**src/rtl/alu_mc.sv**
```systemverilog
// alu_mc: signed accumulator ALU with iterative MUL/DIV/MOD,
// start/busy/done handshake, clock enable and status flags.
module alu_mc #(
  parameter int DATA_WIDTH = 16
) (
  input  logic                  clock,
  input  logic                  reset,
  input  logic                  enable,
  input  logic                  start,
  input  logic [3:0]            cmd,
  input  logic [DATA_WIDTH-1:0] opperand,
  output logic [DATA_WIDTH-1:0] acc_out,
  output logic                  busy,
  output logic                  done,
  output logic                  zero,
  output logic                  neg,
  output logic                  carry,
  output logic                  ovf,
  output logic                  dz
);
  localparam int W  = DATA_WIDTH;
  localparam int CW = $clog2(W);
  localparam logic [CW-1:0] LAST = CW'(W - 1);
  localparam logic [W-1:0] SMIN = {1'b1, {(W-1){1'b0}}};

  localparam logic [1:0] S_IDLE = 2'd0;
  localparam logic [1:0] S_EXEC = 2'd1;
  localparam logic [1:0] S_FIX  = 2'd2;

  localparam logic [3:0] OP_ADD  = 4'h1;
  localparam logic [3:0] OP_SUB  = 4'h2;
  localparam logic [3:0] OP_MUL  = 4'h3;
  localparam logic [3:0] OP_DIV  = 4'h4;
  localparam logic [3:0] OP_MOD  = 4'h5;
  localparam logic [3:0] OP_LOAD = 4'h6;
  localparam logic [3:0] OP_CLR  = 4'h7;
  localparam logic [3:0] OP_AND  = 4'h8;
  localparam logic [3:0] OP_OR   = 4'h9;
  localparam logic [3:0] OP_XOR  = 4'hA;
  localparam logic [3:0] OP_NAND = 4'hB;
  localparam logic [3:0] OP_NOT  = 4'hC;

  logic [1:0]     state;
  logic [CW-1:0]  cnt;
  logic           op_mul;
  logic           op_mod;
  logic           sgn_a;
  logic           sgn_b;
  logic           div_wrap;
  logic [2*W-1:0] mcand;
  logic [2*W-1:0] prod;
  logic [W-1:0]   mplier;
  logic [W-1:0]   quo;
  logic [W-1:0]   rem;
  logic [W-1:0]   dvs;

  logic [W-1:0]   a_mag;
  logic [W-1:0]   b_mag;
  logic [W:0]     sum;
  logic [W:0]     diff;
  logic [W:0]     dshift;
  logic [W:0]     dtrial;
  logic [W-1:0]   sc_res;
  logic           sc_c;
  logic           sc_v;
  logic           sc_dz;
  logic           multi;
  logic [2*W-1:0] prod_s;
  logic [W-1:0]   quo_s;
  logic [W-1:0]   rem_s;
  logic [W-1:0]   fx_res;
  logic           mul_big;
  logic           accept;

  assign busy   = state != S_IDLE;
  assign accept = start && !busy;
  assign a_mag  = acc_out[W-1] ? -acc_out : acc_out;
  assign b_mag  = opperand[W-1] ? -opperand : opperand;
  assign sum    = {1'b0, acc_out} + {1'b0, opperand};
  assign diff   = {1'b0, acc_out} - {1'b0, opperand};

  always_comb begin
    sc_res = acc_out;
    sc_c   = 1'b0;
    sc_v   = 1'b0;
    sc_dz  = 1'b0;
    multi  = 1'b0;
    unique case (1'b1)
      cmd == OP_ADD: begin
        sc_res = sum[W-1:0];
        sc_c   = sum[W];
        sc_v   = (acc_out[W-1] == opperand[W-1]) &&
                 (sum[W-1] != acc_out[W-1]);
      end
      cmd == OP_SUB: begin
        sc_res = diff[W-1:0];
        sc_c   = diff[W];
        sc_v   = (acc_out[W-1] != opperand[W-1]) &&
                 (diff[W-1] != acc_out[W-1]);
      end
      cmd == OP_MUL: multi = 1'b1;
      cmd == OP_DIV, cmd == OP_MOD: begin
        sc_dz = opperand == '0;
        multi = opperand != '0;
      end
      cmd == OP_LOAD: sc_res = opperand;
      cmd == OP_CLR:  sc_res = '0;
      cmd == OP_AND:  sc_res = acc_out & opperand;
      cmd == OP_OR:   sc_res = acc_out | opperand;
      cmd == OP_XOR:  sc_res = acc_out ^ opperand;
      cmd == OP_NAND: sc_res = ~(acc_out & opperand);
      cmd == OP_NOT:  sc_res = ~acc_out;
      default: ;
    endcase
  end

  // restoring division step: borrow out means restore
  assign dshift  = {rem, quo[W-1]};
  assign dtrial  = dshift - {1'b0, dvs};
  assign prod_s  = (sgn_a ^ sgn_b) ? -prod : prod;
  assign mul_big = prod_s[2*W-1:W-1] != {(W+1){prod_s[W-1]}};
  assign quo_s   = (sgn_a ^ sgn_b) ? -quo : quo;
  assign rem_s   = sgn_a ? -rem : rem;
  assign fx_res  = op_mul ? prod_s[W-1:0] :
                   op_mod ? rem_s : quo_s;

  always_ff @(posedge clock) begin
    if (reset) begin
      state    <= S_IDLE;
      cnt      <= '0;
      acc_out  <= '0;
      done     <= 1'b0;
      zero     <= 1'b1;
      neg      <= 1'b0;
      carry    <= 1'b0;
      ovf      <= 1'b0;
      dz       <= 1'b0;
      op_mul   <= 1'b0;
      op_mod   <= 1'b0;
      sgn_a    <= 1'b0;
      sgn_b    <= 1'b0;
      div_wrap <= 1'b0;
      mcand    <= '0;
      prod     <= '0;
      mplier   <= '0;
      quo      <= '0;
      rem      <= '0;
      dvs      <= '0;
    end else if (enable) begin
      done <= 1'b0;
      case (state)
        S_IDLE: begin
          if (accept && multi) begin
            state    <= S_EXEC;
            cnt      <= '0;
            op_mul   <= cmd == OP_MUL;
            op_mod   <= cmd == OP_MOD;
            sgn_a    <= acc_out[W-1];
            sgn_b    <= opperand[W-1];
            div_wrap <= (cmd == OP_DIV) && (acc_out == SMIN) &&
                        (opperand == '1);
            mcand    <= {{W{1'b0}}, a_mag};
            mplier   <= b_mag;
            prod     <= '0;
            quo      <= a_mag;
            rem      <= '0;
            dvs      <= b_mag;
          end else if (accept) begin
            acc_out <= sc_res;
            zero    <= sc_res == '0;
            neg     <= sc_res[W-1];
            carry   <= sc_c;
            ovf     <= sc_v;
            dz      <= sc_dz;
            done    <= 1'b1;
          end
        end
        S_EXEC: begin
          if (mplier[0]) prod <= prod + mcand;
          mcand  <= mcand << 1;
          mplier <= mplier >> 1;
          if (dtrial[W]) begin
            rem <= dshift[W-1:0];
            quo <= {quo[W-2:0], 1'b0};
          end else begin
            rem <= dtrial[W-1:0];
            quo <= {quo[W-2:0], 1'b1};
          end
          cnt <= cnt + 1'b1;
          if (cnt == LAST) begin
            state <= S_FIX;
            cnt   <= '0;
          end
        end
        S_FIX: begin
          acc_out <= fx_res;
          zero    <= fx_res == '0;
          neg     <= fx_res[W-1];
          carry   <= op_mul && mul_big;
          ovf     <= (op_mul && mul_big) || div_wrap;
          dz      <= 1'b0;
          done    <= 1'b1;
          state   <= S_IDLE;
        end
        default: state <= S_IDLE;
      endcase
    end
  end
endmodule

```
**config.mk**
```make
export PLATFORM = ihp-sg13g2
export DESIGN_NAME = alu_mc
export DESIGN_NICKNAME = d
export VERILOG_FILES = /design/src/rtl/alu_mc.sv
export SDC_FILE = /design/constraint.sdc
export NUM_CORES = 1
export LEC_CHECK = 0
export BUFFER_PORTS_ARGS = -buffer_cell sg13g2_buf_4
export CAP_MARGIN = 20
export CORE_MARGIN = 20
export CORE_UTILIZATION = 60
export DETAILED_ROUTE_END_ITERATION = 12
export HOLD_SLACK_MARGIN = 0.05
export PLACE_DENSITY = 0.78
export SLEW_MARGIN = 20
export SYNTH_ARGS = -nofsm -noshare
export SYNTH_HDL_FRONTEND = slang
export SYNTH_SLANG_ARGS = --single-unit
```
**constraint.sdc**
```tcl
create_clock -name clock -period 6.4 [get_ports clock]
set_input_delay 0.96 -clock clock [delete_from_list [all_inputs] [get_ports clock]]
set_output_delay 0.96 -clock clock [all_outputs]
set_load 0.01 [all_outputs]
```
# == Word-level counts from Yosys, hierarchy flattened ==
# Index checks and enable logic that the tools add are counted.
# totals
register_bits,161
input_bits,24
out_inout_bits,23
wordCells,138
# op_classes
n_addsub,10
eq_ne,27
n_mux,52
bitwise,6
reduce_logical,23
# ops
cell,count
two-way mux 16 bit,12
one-hot mux 16 bit (9 select lines),1
two-way mux 32 bit,4
one-hot mux 16 bit (2 select lines),4
one-hot mux 32 bit (2 select lines),2
negator 16 bit,4
zero test 16 bit,3
adder 32 bit,1
"== test 16 bit, second input constant",2
negator 32 bit,1
NOT 16 bit,2
"== test 4 bit, second input constant",6
one-hot mux 1 bit (2 select lines),9
adder 16 x 16 -> 17 bit,1
subtractor 16 x 16 -> 17 bit,1
subtractor 17 x 16 -> 17 bit,1
AND 16 bit,1
"== test 4 x 3 -> 1 bit, second input constant",4
inequality test 16 bit,1
bitwise OR 16 bit,1
nonzero test 16 bit,1
bitwise XOR 16 bit,1
two-way mux 1 bit,14
"inequality test 2 bit, second input constant",5
other kinds (20),36

# == Longest topological paths before layout ==
# Gate-level depths: netlist of run 1.
# logic_depth
ltp_word,7
depth_mapped,21
mapped_depth_nobuf,15

# == Worst setup path before layout of run 1 ==
# OpenSTA, ideal clock, no wires.
# synth_timing
path_type,input to register
from,in opperand[1]
to,reg zero
setup_time_ps,120
t_arrival_ps,3137
slack_ps,3143
cell_stages,20
n_path_buf,5
path_cell_list,buf_2 -> buf_4 -> nor2_1 -> nor3_1 -> o21ai_1 -> a221oi_1 -> buf_2 -> nor4_1 -> nor4_2 -> nor4_1 -> or4_1 -> buf_2 -> a221oi_1 -> a21o_1 -> buf_1 -> mux2_1 -> nand2_1 -> nand4_1 -> or4_1 -> nand3_1
# synth_between
elab_chain_cells,7
word_cells_on_any_way,16
classes_between,add/sub: 2; eq/ne: 1; mux: 5; bitwise: 4; reduce/logical: 4
# synth_rtl
item,line_no,text
start: declaration,11,"input logic [DATA_WIDTH-1:0] opperand,"
branches (longest 7 deep; another with subtractor 16 x 16 -> 17 bit),-,
end signal: assignment,133,zero <= 1'b1;
end signal: assignment,170,zero <= sc_res == '0;
end signal: assignment,197,zero <= fx_res == '0;
end: declaration,15,"output logic zero,"
# Parallel ways; which one is timed is not known. The select of a mux whose other input is x is not followed.
# A chain may end at the register's enable or synchronous reset.

# == Worst setup path in the final report of run 1 ==
# layout_timing
from,in opperand[3]
to,reg dvs[4]
# layout_between
elab_chain_cells,4
word_cells_on_any_way,6
classes_between,add/sub: 1; mux: 2; reduce/logical: 3
# layout_rtl
item,line_no,text
branches (longest 4 deep; another with negator 16 bit),-,
end signal: assignment,167,dvs <= b_mag;
end: declaration,55,logic [W-1:0] dvs;
# Parallel ways; which one is timed is not known.

==> results.py, run 1 <==
metrics = {
    "route": {
        "drt_iter0_drc": 1332,
        "wl_um": 63000,
        "drcViolationCount": 0,
        "vias_per_cell": 6.67,
        "metal3_length_um": 28000,
        "via_count": 16023,
        "wl_metal2_um": 30000,
        "antenna_left": 0,
        "drtPass1Iterations": 5,
        "route.detailed.wl_per_inst_um": 26.2,
        "wl_metal4_um": 4490,
    },
    "timing": {
        "drv_fanout": 1,
        "tns_ns": 0,
        "final-hold-violation-count": 0,
        "worstMarginPinSlew_ns": 0.589,
        "slew_violations": 0,
        "setup_violations": 0,
        "period_share_pct": 56.5,
        "fmax_mhz": 277,
        "min_period_ns": 3.62,
        "rsz0062_at_grt": "no",
        "max_slew_margin_pct": 76.5,
        "fin_skew_ns": 0.0168,
    },
    "global_route": {
        "antenna_found_initial": 0,
        "grt_max_degree": 17,
        "grt_pass1_vias": 15087,
        "grt_remaining_overflow": 0,
        "grt_pass1_wl_um": 99400,
        "track_usage_pct": 12.6,
    },
    "pwr": {
        "leakage_nw": 1060,
        "peakVddDrop_mv": 3.15,
        "power.density_mw_per_mm2": 94.0,
    },
    "die": {
        "fp.dieH_um": 254,
        "ios": 47,
        "die_w_um": 254,
        "die-area_mm2": 0.0647,
        "start_util_pct": 61.9,
        "row_count": 55,
        "core_area_mm2": 0.0445,
        "taps": 0,
    },
    "worst_setup_path": {
        "start_kind": "input port",
        "rr_startpoint": "mcand[12]$_SDFFE_PP0P_",
        "worstSetupPathType": "input port to register",
        "cpMostUsedCell": "buf_1",
        "rr_endpoint": "prod[29]$_SDFFE_PP0P_",
        "slowest_delay_ns": 0.27,
        "crit_start": "opperand[3]",
        "critPathSlowestCell": "or4_1",
        "crit_chain": "buf_4 -> or4_1 -> nor4_1 -> nand2_1 -> nor3_1 -> nand4_1 -> nor2_2 -> nand2_1 -> a22oi_1 -> nor2_1 -> nand4_1 -> buf_1 -> buf_1 -> buf_1 -> buf_1 -> buf_1 -> buf_1 -> nor2_1 -> a21oi_1 -> nor2_1",
        "crit_path_end": "dvs[4]$_SDFFE_PP0P_",
        "worst_setup_path_end_kind": "register",
        "reg2reg_depth": 15,
        "cp_max_fo": 8,
        "required_ns": 6.64,
        "cp_top_family": "simple AND/OR/NAND/NOR gates",
        "worstPathArrival_ns": 3.86,
        "cp.depth": 20,
        "path_buf_inv": 7,
        "ff2ff_setup_slack_ns": 3.08,
    },
    "clock_network": {
        "cts_hold_buf": 0,
        "cts_buffers": 49,
        "cts_setup_buffers": 0,
        "path_clk_slew_ns": 0.02,
        "cts_root_buf": "buf_8",
        "cts_tree": "done",
        "clock_path_buffers": 3,
        "clock-sinks": 160,
        "cts_resized": 0,
        "htree_num_levels": 5,
        "clock_latency_ns": 0.37,
    },
    "final_layout": {
        "finalNetCount": 2428,
        "diodes": 0,
        "instances_no_fill": 2402,
        "finalInstanceArea_mm2": 0.0296,
        "final_cell_mix": "nor2_1, nand2_1, o21ai_1, buf_1, a21oi_1",
        "drive_gt1_share_pct": 4.41,
        "area_delta_synth_final_pct": 7.44,
        "final_common_cell": "nor2_1",
    },
    "place": {
        "placed_area_mm2": 0.0281,
        "placed_cells": 2353,
        "gp_congestion": 0.563,
        "io_buffers": 46,
        "post-dp-hpwl_um": 49400,
    },
    "yosys": {
        "avgSynthCellArea_um2": 12.2,
        "postSynthCellCount": 2255,
        "synth-seq-cells": 160,
        "yosysSeqAreaShare_pct": 28.4,
        "syn_area_mm2": 0.0276,
        "synth_cell_types": 37,
        "synth_top_cell_by_area": "dfrbpq_1",
        "synth_top_area_share_pct": 28.4,
        "synthTopCellsByArea": "dfrbpq_1, nor2_1, o21ai_1, nand2_1, a21oi_1",
        "yosys_warnings": 1,
        "synthFlopType": "dfrbpq_1",
    },
    "outcome": {
        "status": "finished, violations left",
        "violations": "fanout limit",
    },
    "job": {
        "drv_cap": 0,
    },
    "worst_hold_path": {
        "holdCritPathClass": "register to register",
    },
}
## state kept, by name, summed over array words and instances (netlist names), 4 cells and up
| register | flops |
|---|---|
| quo | 16 |
| dvs | 16 |
| rem | 16 |
| mcand | 32 |
| acc_out | 16 |
| prod | 32 |
| mplier | 16 |
| cnt | 4 |
## through the flow
step                      setup WS (ns)  utilization (%)  hold slack (ns)  power (W)
after floorplan                    3.14                -            0.273    0.00161
after global placement             2.64             63.1            0.282    0.00168
after detailed placement           2.52             63.1            0.287    0.00168
after CTS                          2.89             66.5            0.296    0.00278
after global routing               2.56             66.5            0.309    0.00286
final                              2.78             66.5            0.295    0.00278
## where the power goes
group          switching [W]  internal (W)  total [W]
Sequential         0.0000121       0.00137    0.00138
Combinational       0.000193      0.000104   0.000298
Clock               0.000361      0.000741    0.00110
Total               0.000566       0.00222    0.00278
## cells in the mapped netlist, types with 5 or more instances
cell / count
o21ai_1: 225
inv_1: 68
nand3_1: 62
nor2b_1: 29
xnor2_1: 109
or3_1: 11
nand3b_1: 14
nor4_1: 32
and3_1: 11
a22oi_1: 60
dfrbpq_1: 160
nor3_1: 85
nand4_1: 28
mux2_1: 8
buf_2: 45
or2_1: 32
nand2_1: 265
and4_1: 5
nand2b_1: 35
a21oi_1: 199
a221oi_1: 74
and2_1: 31
nor2_1: 282
xor2_1: 60
buf_8: 13
buf_1: 229
buf_4: 23
a21o_1: 40
or4_1: 7
## cell families (layout without fill, tap and decap cells)
kind of cell / Yosys count / count (layout) / synth area share (%)
simple gates: 938 / 938 / 28.6
compound gates: 600 / 600 / 22.2
buf+inv: 379 / 367 / 11.3
xor+xnor: 169 / 169 / 8.90
flops: 160 / 160 / 28.4
mux: 8 / 8 / 0.527
other cells: 1 / 160 / 0.0263
## worst reg2reg max path, stage by stage (launching register included)
cell and delay [ns]:
dfrbpq_1 0.27, xor2_1 0.17, nand4_1 0.26, nor3_2 0.13
a22oi_1 0.14, a221oi_1 0.39, a22oi_1 0.29, o21ai_1 0.25
o21ai_1 0.15, a221oi_1 0.27, o21ai_1 0.17, o21ai_1 0.24
nand2_2 0.08, xnor2_1 0.14, a21o_1 0.14, and3_1 0.11
## how the worst min path moves through the flow
stage | start | end | slack (ns) | cells after the start
2_1_floorplan | mplier[1]$_SDFFE_PP0P_ | mplier[1]$_SDFFE_PP0P_ | 0.27 | 2
3_3_place_gp | mplier[9]$_SDFFE_PP0P_ | mplier[9]$_SDFFE_PP0P_ | 0.28 | 2
3_5_place_dp | mplier[13]$_SDFFE_PP0P_ | mplier[13]$_SDFFE_PP0P_ | 0.29 | 2
4_1_cts | mplier[13]$_SDFFE_PP0P_ | mplier[13]$_SDFFE_PP0P_ | 0.30 | 2
5_1_grt | mplier[5]$_SDFFE_PP0P_ | mplier[5]$_SDFFE_PP0P_ | 0.31 | 2
6_report | mplier[13]$_SDFFE_PP0P_ | mplier[13]$_SDFFE_PP0P_ | 0.30 | 2
## metal layers
metal   vias up  track usage (%)  share of wire (%)
Metal5        -            0.234               0.89
Metal4       29            0.288                7.1
Metal3      776             20.2                 44
Metal2     7332             31.0                 48
Metal1     7886                -                  -
## final cells by class
class	count	area [µm²]
multi-input cells	1715	16600
fillers	2394	14900
flip-flops and latches	160	7840
repair buffers	250	2150
clock buffers	49	1500
tie cells	160	1160
inverters	68	370
(Power assumes the default switching activity.)
==> run 2: changes to the inputs <==
==> constraint.sdc (replaced) <==
create_clock -name clock -period 3.7 [get_ports clock]
set_input_delay 0.555 -clock clock [delete_from_list [all_inputs] [get_ports clock]]
set_output_delay 0.555 -clock clock [all_outputs]
set_load 0.01 [all_outputs]
==> run 2 against run 1 <==
Effect of this change: critical path type is now register to register; flip-flop and latch count unchanged; first-iteration DRC count up 14%; highest routed layer unchanged; clock power up 74%; global-route usage up 0.18 points; critical endpoint is now prod[30]$_SDFFE_PP0P_; cell count up 0.21%; the run still ends with fanout limit unresolved; non-clock buffer count up 5; hold slack worse by 0.0012 ns; clock skew up 0.0023 ns; routed wire length up 1.1%; critical path depth down 4.
==> results.py, run 2 (synthesis gave the netlist of run 1 again) <==
metrics = {
    "outcome": {
        "status": "finished, violations left",
        "violations": "fanout limit",
    },
    "clock_network": {
        "htree_num_levels": 5,
        "clock_latency_ns": 0.37,
        "cts_tree": "done",
        "path_clk_slew_ns": 0.03,
        "cts_setup_buffers": 0,
        "clock-sinks": 160,
        "cts_root_buf": "buf_8",
        "cts_resized": 0,
        "cts_hold_buf": 0,
        "clock_path_buffers": 3,
        "cts_buffers": 49,
    },
    "route": {
        "drcViolationCount": 0,
        "drt_iter0_drc": 1517,
        "drtPass1Iterations": 5,
        "wl_um": 63600,
        "via_count": 16093,
        "route.detailed.wl_per_inst_um": 26.4,
        "vias_per_cell": 6.69,
        "antenna_left": 0,
    },
    "die": {
        "core_area_mm2": 0.0445,
        "die-area_mm2": 0.0647,
        "fp.dieH_um": 254,
        "ios": 47,
        "start_util_pct": 61.9,
        "row_count": 55,
        "taps": 0,
        "die_w_um": 254,
    },
    "worst_hold_path": {
        "holdCritPathClass": "register to register",
    },
    "timing": {
        "final-hold-violation-count": 0,
        "tns_ns": 0,
        "rsz0062_at_grt": "no",
        "setup_violations": 0,
        "period_share_pct": 86.9,
        "drv_fanout": 1,
        "fmax_mhz": 311,
        "max_slew_margin_pct": 74.7,
        "slew_violations": 0,
        "min_period_ns": 3.22,
        "worstMarginPinSlew_ns": 0.635,
        "fin_skew_ns": 0.0191,
    },
    "global_route": {
        "antenna_found_initial": 0,
        "grt_remaining_overflow": 0,
        "grt_pass1_wl_um": 100000,
        "grt_max_degree": 17,
        "track_usage_pct": 12.8,
        "grt_pass1_vias": 15250,
    },
    "final_layout": {
        "final_cell_mix": "nor2_1, nand2_1, o21ai_1, buf_1, a21oi_1",
        "final_common_cell": "nor2_1",
        "nFillCells": 2327,
        "area_delta_synth_final_pct": 7.66,
        "drive_gt1_share_pct": 4.53,
        "finalNetCount": 2433,
        "reg_top3": "mcand: 32 flops, prod: 32 flops",
        "postLayoutCoreUtil_pct": 66.7,
        "diodes": 0,
    },
    "worst_setup_path": {
        "worst_setup_path_end_kind": "register",
        "cp_top_family": "compound AO/OA/AOI/OAI gates",
        "crit_chain": "buf_1 -> nand2_1 -> a221oi_1 -> or4_1 -> a22oi_1 -> a221oi_1 -> a22oi_1 -> o21ai_1 -> o21ai_1 -> a221oi_1 -> o21ai_1 -> o21ai_1 -> a21oi_2 -> xor2_1 -> or4_1 -> nand3_1",
        "start_kind": "register",
        "critPathSlowestCell": "a221oi_1",
        "slowest_delay_ns": 0.37,
        "cp_max_fo": 8,
        "path_buf_inv": 1,
        "worstPathArrival_ns": 3.47,
        "worstSetupPathType": "register to register",
        "required_ns": 3.95,
        "cpMostUsedCell": "o21ai_1",
    },
    "place": {
        "gp_congestion": 0.575,
        "io_buffers": 46,
        "post-dp-hpwl_um": 50100,
    },
    "pwr": {
        "leakage_nw": 1070,
        "peakVddDrop_mv": 7.11,
        "p_total_w": 0.00482,
        "power.density_mw_per_mm2": 162,
    },
    "job": {
        "drv_cap": 0,
    },
}
## run 2: layer usage
metal	up-vias	global-route usage, %	wire length (µm)
Metal4	36	0.294	5200
Metal3	887	20.1	28000
Metal5	-	0	228
Metal1	7918	-	-
Metal2	7252	32.3	30200
## run 2: metrics by stage
| stage | cells | instance area (µm²) | hold slack, ns | setup slack, ns |
|---|---|---|---|---|
| floorplan | 2414 | 28700 | 0.273 | 0.848 |
| global placement | 2358 | 28200 | 0.283 | 0.492 |
| detailed placement | 2358 | 28200 | 0.285 | 0.380 |
| CTS | 2407 | 29700 | 0.292 | 0.524 |
| global route | 2407 | 29700 | 0.308 | 0.232 |
| finish | 2407 | 29700 | 0.294 | 0.483 |
## run 2: worst paths after layout
path / startpoint / endpoint / slack, ns / cells past startpoint
worst min-delay path: mplier[11]$_SDFFE_PP0P_ / mplier[11]$_SDFFE_PP0P_ / 0.29 / 2
worst max-delay path: prod[2]$_SDFFE_PP0P_ / prod[30]$_SDFFE_PP0P_ / 0.48 / 16
worst min register to register: mplier[11]$_SDFFE_PP0P_ / mplier[11]$_SDFFE_PP0P_ / 0.29 / 2
worst max register to register: prod[2]$_SDFFE_PP0P_ / prod[30]$_SDFFE_PP0P_ / 0.48 / 16
## run 2: layout make-up
type	instances	area, µm²	share of cell area (%)
clock buffer	49	1500	5.07
inverter	68	370	1.25
multi-input combinational	1715	16600	55.9
sequential	160	7840	26.4
timing repair buffer	255	2210	7.45
tie	160	1160	3.91
## run 2: report_power, final
group	total [W]	internal, W	switching, W
combinational	0.000520	0.000182	0.000338
clock	0.00191	0.00128	0.000625
sequential	0.00239	0.00237	0.0000202
## run 2: tightest hold or removal path: cells and delay by family, from the launching register on
kind               cells  cell delay (ns)
and+or+nand+nor        1             0.03
DFF                    1             0.17
AOI/OAI and AO/OA      1             0.05
==> run 3: changes to the inputs <==
==> constraint.sdc (replaced) <==
create_clock -name clock -period 3.7 [get_ports clock]
set_input_delay 0 -clock clock [delete_from_list [all_inputs] [get_ports clock]]
set_output_delay 0 -clock clock [all_outputs]
set_load 0.01 [all_outputs]
==> run 3 against run 2 <==
Effect of this change: the flow still finishes with violations (fanout limit); clock power barely moved; sequential power barely moved; die area did not move; core utilization rose by 0.21 points; cell area rose by 0.31%; cell count rose by 0.25%; non-clock buffer count rose by 6; total power fell by 0.25%; sequential share of layout area fell by 0.082 points; critical path type unchanged; largest cell class unchanged.
==> results.py, run 3 (synthesis gave the netlist of run 1 again) <==
metrics = {
    "place": {
        "placed_area_mm2": 0.0281,
        "gp_congestion": 0.538,
        "post-dp-hpwl_um": 50200,
        "io_buffers": 46,
    },
    "die": {
        "die-area_mm2": 0.0647,
        "core_area_mm2": 0.0445,
        "fp.dieH_um": 254,
        "taps": 0,
        "ios": 47,
        "start_util_pct": 61.9,
        "row_count": 55,
        "die_w_um": 254,
    },
    "route": {
        "drt_iter0_drc": 1378,
        "route.detailed.wl_per_inst_um": 26.3,
        "drcViolationCount": 0,
        "via_count": 16248,
        "wl_um": 63500,
        "antenna_left": 0,
        "vias_per_cell": 6.73,
        "drtPass1Iterations": 5,
    },
    "worst_setup_path": {
        "required_ns": 3.95,
        "ff2ff_setup_slack_ns": 0.60,
        "cp_max_fo": 6,
        "reg2reg_depth": 15,
        "worstSetupPathType": "register to register",
        "start_kind": "register",
        "worstPathArrival_ns": 3.34,
        "worst_setup_path_end_kind": "register",
        "rr_endpoint": "prod[30]$_SDFFE_PP0P_",
        "rr_startpoint": "prod[1]$_SDFFE_PP0P_",
    },
    "timing": {
        "min_period_ns": 3.10,
        "slew_violations": 0,
        "rsz0062_at_grt": "no",
        "max_slew_margin_pct": 74.1,
        "worstMarginPinSlew_ns": 0.650,
        "period_share_pct": 83.7,
        "setup_violations": 0,
        "fmax_mhz": 323,
        "fin_skew_ns": 0.00637,
        "drv_fanout": 1,
        "final-hold-violation-count": 0,
        "tns_ns": 0,
    },
    "final_layout": {
        "drive_gt1_share_pct": 4.43,
        "finalInstanceArea_mm2": 0.0298,
        "multiInputGateArea_mm2": 0.0166,
        "diodes": 0,
        "ff_latch_area_mm2": 0.00784,
        "finalNetCount": 2439,
        "final_common_cell": "nor2_1",
        "final_cell_mix": "nor2_1, nand2_1, o21ai_1, buf_1, a21oi_1",
        "area_delta_synth_final_pct": 8.00,
        "reg_top3": "mcand: 32 flops, prod: 32 flops",
        "nFillCells": 2330,
    },
    "global_route": {
        "grt_pass1_vias": 15119,
        "antenna_found_initial": 0,
        "grt_remaining_overflow": 0,
        "grt_pass1_wl_um": 100000,
        "grt_max_degree": 17,
        "track_usage_pct": 12.8,
    },
    "clock_network": {
        "cts_buffers": 49,
        "cts_tree": "done",
        "htree_num_levels": 5,
        "clock_latency_ns": 0.37,
        "cts_root_buf": "buf_8",
        "clock-sinks": 160,
        "clock_path_buffers": 3,
        "path_clk_slew_ns": 0.03,
        "cts_setup_buffers": 0,
    },
    "pwr": {
        "leakage_nw": 1060,
        "peakVddDrop_mv": 2.35,
        "power.density_mw_per_mm2": 162,
    },
    "worst_hold_path": {
        "whs_path_depth": 6,
        "hold_start": "opperand[13]",
        "holdPathEnd": "div_wrap$_SDFFE_PP0P_",
        "holdCritPathClass": "input port to register",
    },
    "job": {
        "drv_cap": 0,
    },
    "outcome": {
        "violations": "fanout limit",
        "status": "finished, violations left",
    },
}
[run 3: how the worst max path moves through the flow]
stage / from / to / slack, ns
after floorplan: prod[0]$_SDFFE_PP0P_ / prod[30]$_SDFFE_PP0P_ / 1.18
after global placement: opperand[3] / prod[5]$_SDFFE_PP0P_ / 0.80
after detailed placement: prod[1]$_SDFFE_PP0P_ / prod[30]$_SDFFE_PP0P_ / 0.68
after CTS: prod[1]$_SDFFE_PP0P_ / prod[30]$_SDFFE_PP0P_ / 0.64
after global routing: prod[1]$_SDFFE_PP0P_ / prod[30]$_SDFFE_PP0P_ / 0.33
final: prod[1]$_SDFFE_PP0P_ / prod[30]$_SDFFE_PP0P_ / 0.60
[run 3: power breakdown]
part | switching, W | internal (W)
Sequential | 0.0000196 | 0.00237
Clock | 0.000613 | 0.00128
Combinational | 0.000336 | 0.000184
Total | 0.000968 | 0.00384
[run 3: metrics by stage]
stage	power [W]	worst slack, ns	util (%)	hold slack, ns	cells
after detailed placement	0.00291	0.684	63.2	0.247	2356
after global routing	0.00495	0.331	66.9	0.0532	2413
after global placement	0.00290	0.796	63.2	0.245	2356
final	0.00481	0.604	66.9	0.0855	2413
after floorplan	0.00278	1.18	-	0.173	2414
after CTS	0.00480	0.644	66.9	0.0598	2413
[run 3: per-layer routing]
metal	GRT usage, %	vias to the layer above	routed length, µm	part of all wire (%)
Metal1	-	7903	-	-
Metal4	0.448	15	5440	8.6
Metal2	31.7	7378	29800	47
Metal3	20.1	952	28200	44
Metal5	0	-	91	0.14
[run 3: area by class of cell]
class | instances | share of cell area [%]
tie cells | 160 | 3.90
clock buffers | 49 | 5.05
inverters | 68 | 1.24
flip-flops and latches | 160 | 26.3
repair buffers | 261 | 7.74
multi-input cells | 1715 | 55.7
[run 3: worst max-delay path: stages (launching register included)]
cell and delay (ns):
dfrbpq_1 0.23, inv_1 0.12, a221oi_1 0.17, or4_1 0.21
a22oi_1 0.14, a221oi_1 0.33, a22oi_1 0.23, o21ai_1 0.24
o21ai_1 0.16, a221oi_1 0.24, o21ai_1 0.18, o21ai_1 0.25
a21oi_2 0.11, xor2_1 0.13, or4_1 0.20, nand3_1 0.04
[run 3: repair_timing]
| action | in CTS | in global routing |
|---|---|---|
| endpoints found under the setup margin | 0 | 0 |
| hold buffers | 8 | 0 |
| gates resized for setup | 0 | 0 |
| endpoints found under the hold margin | 31 | 0 |
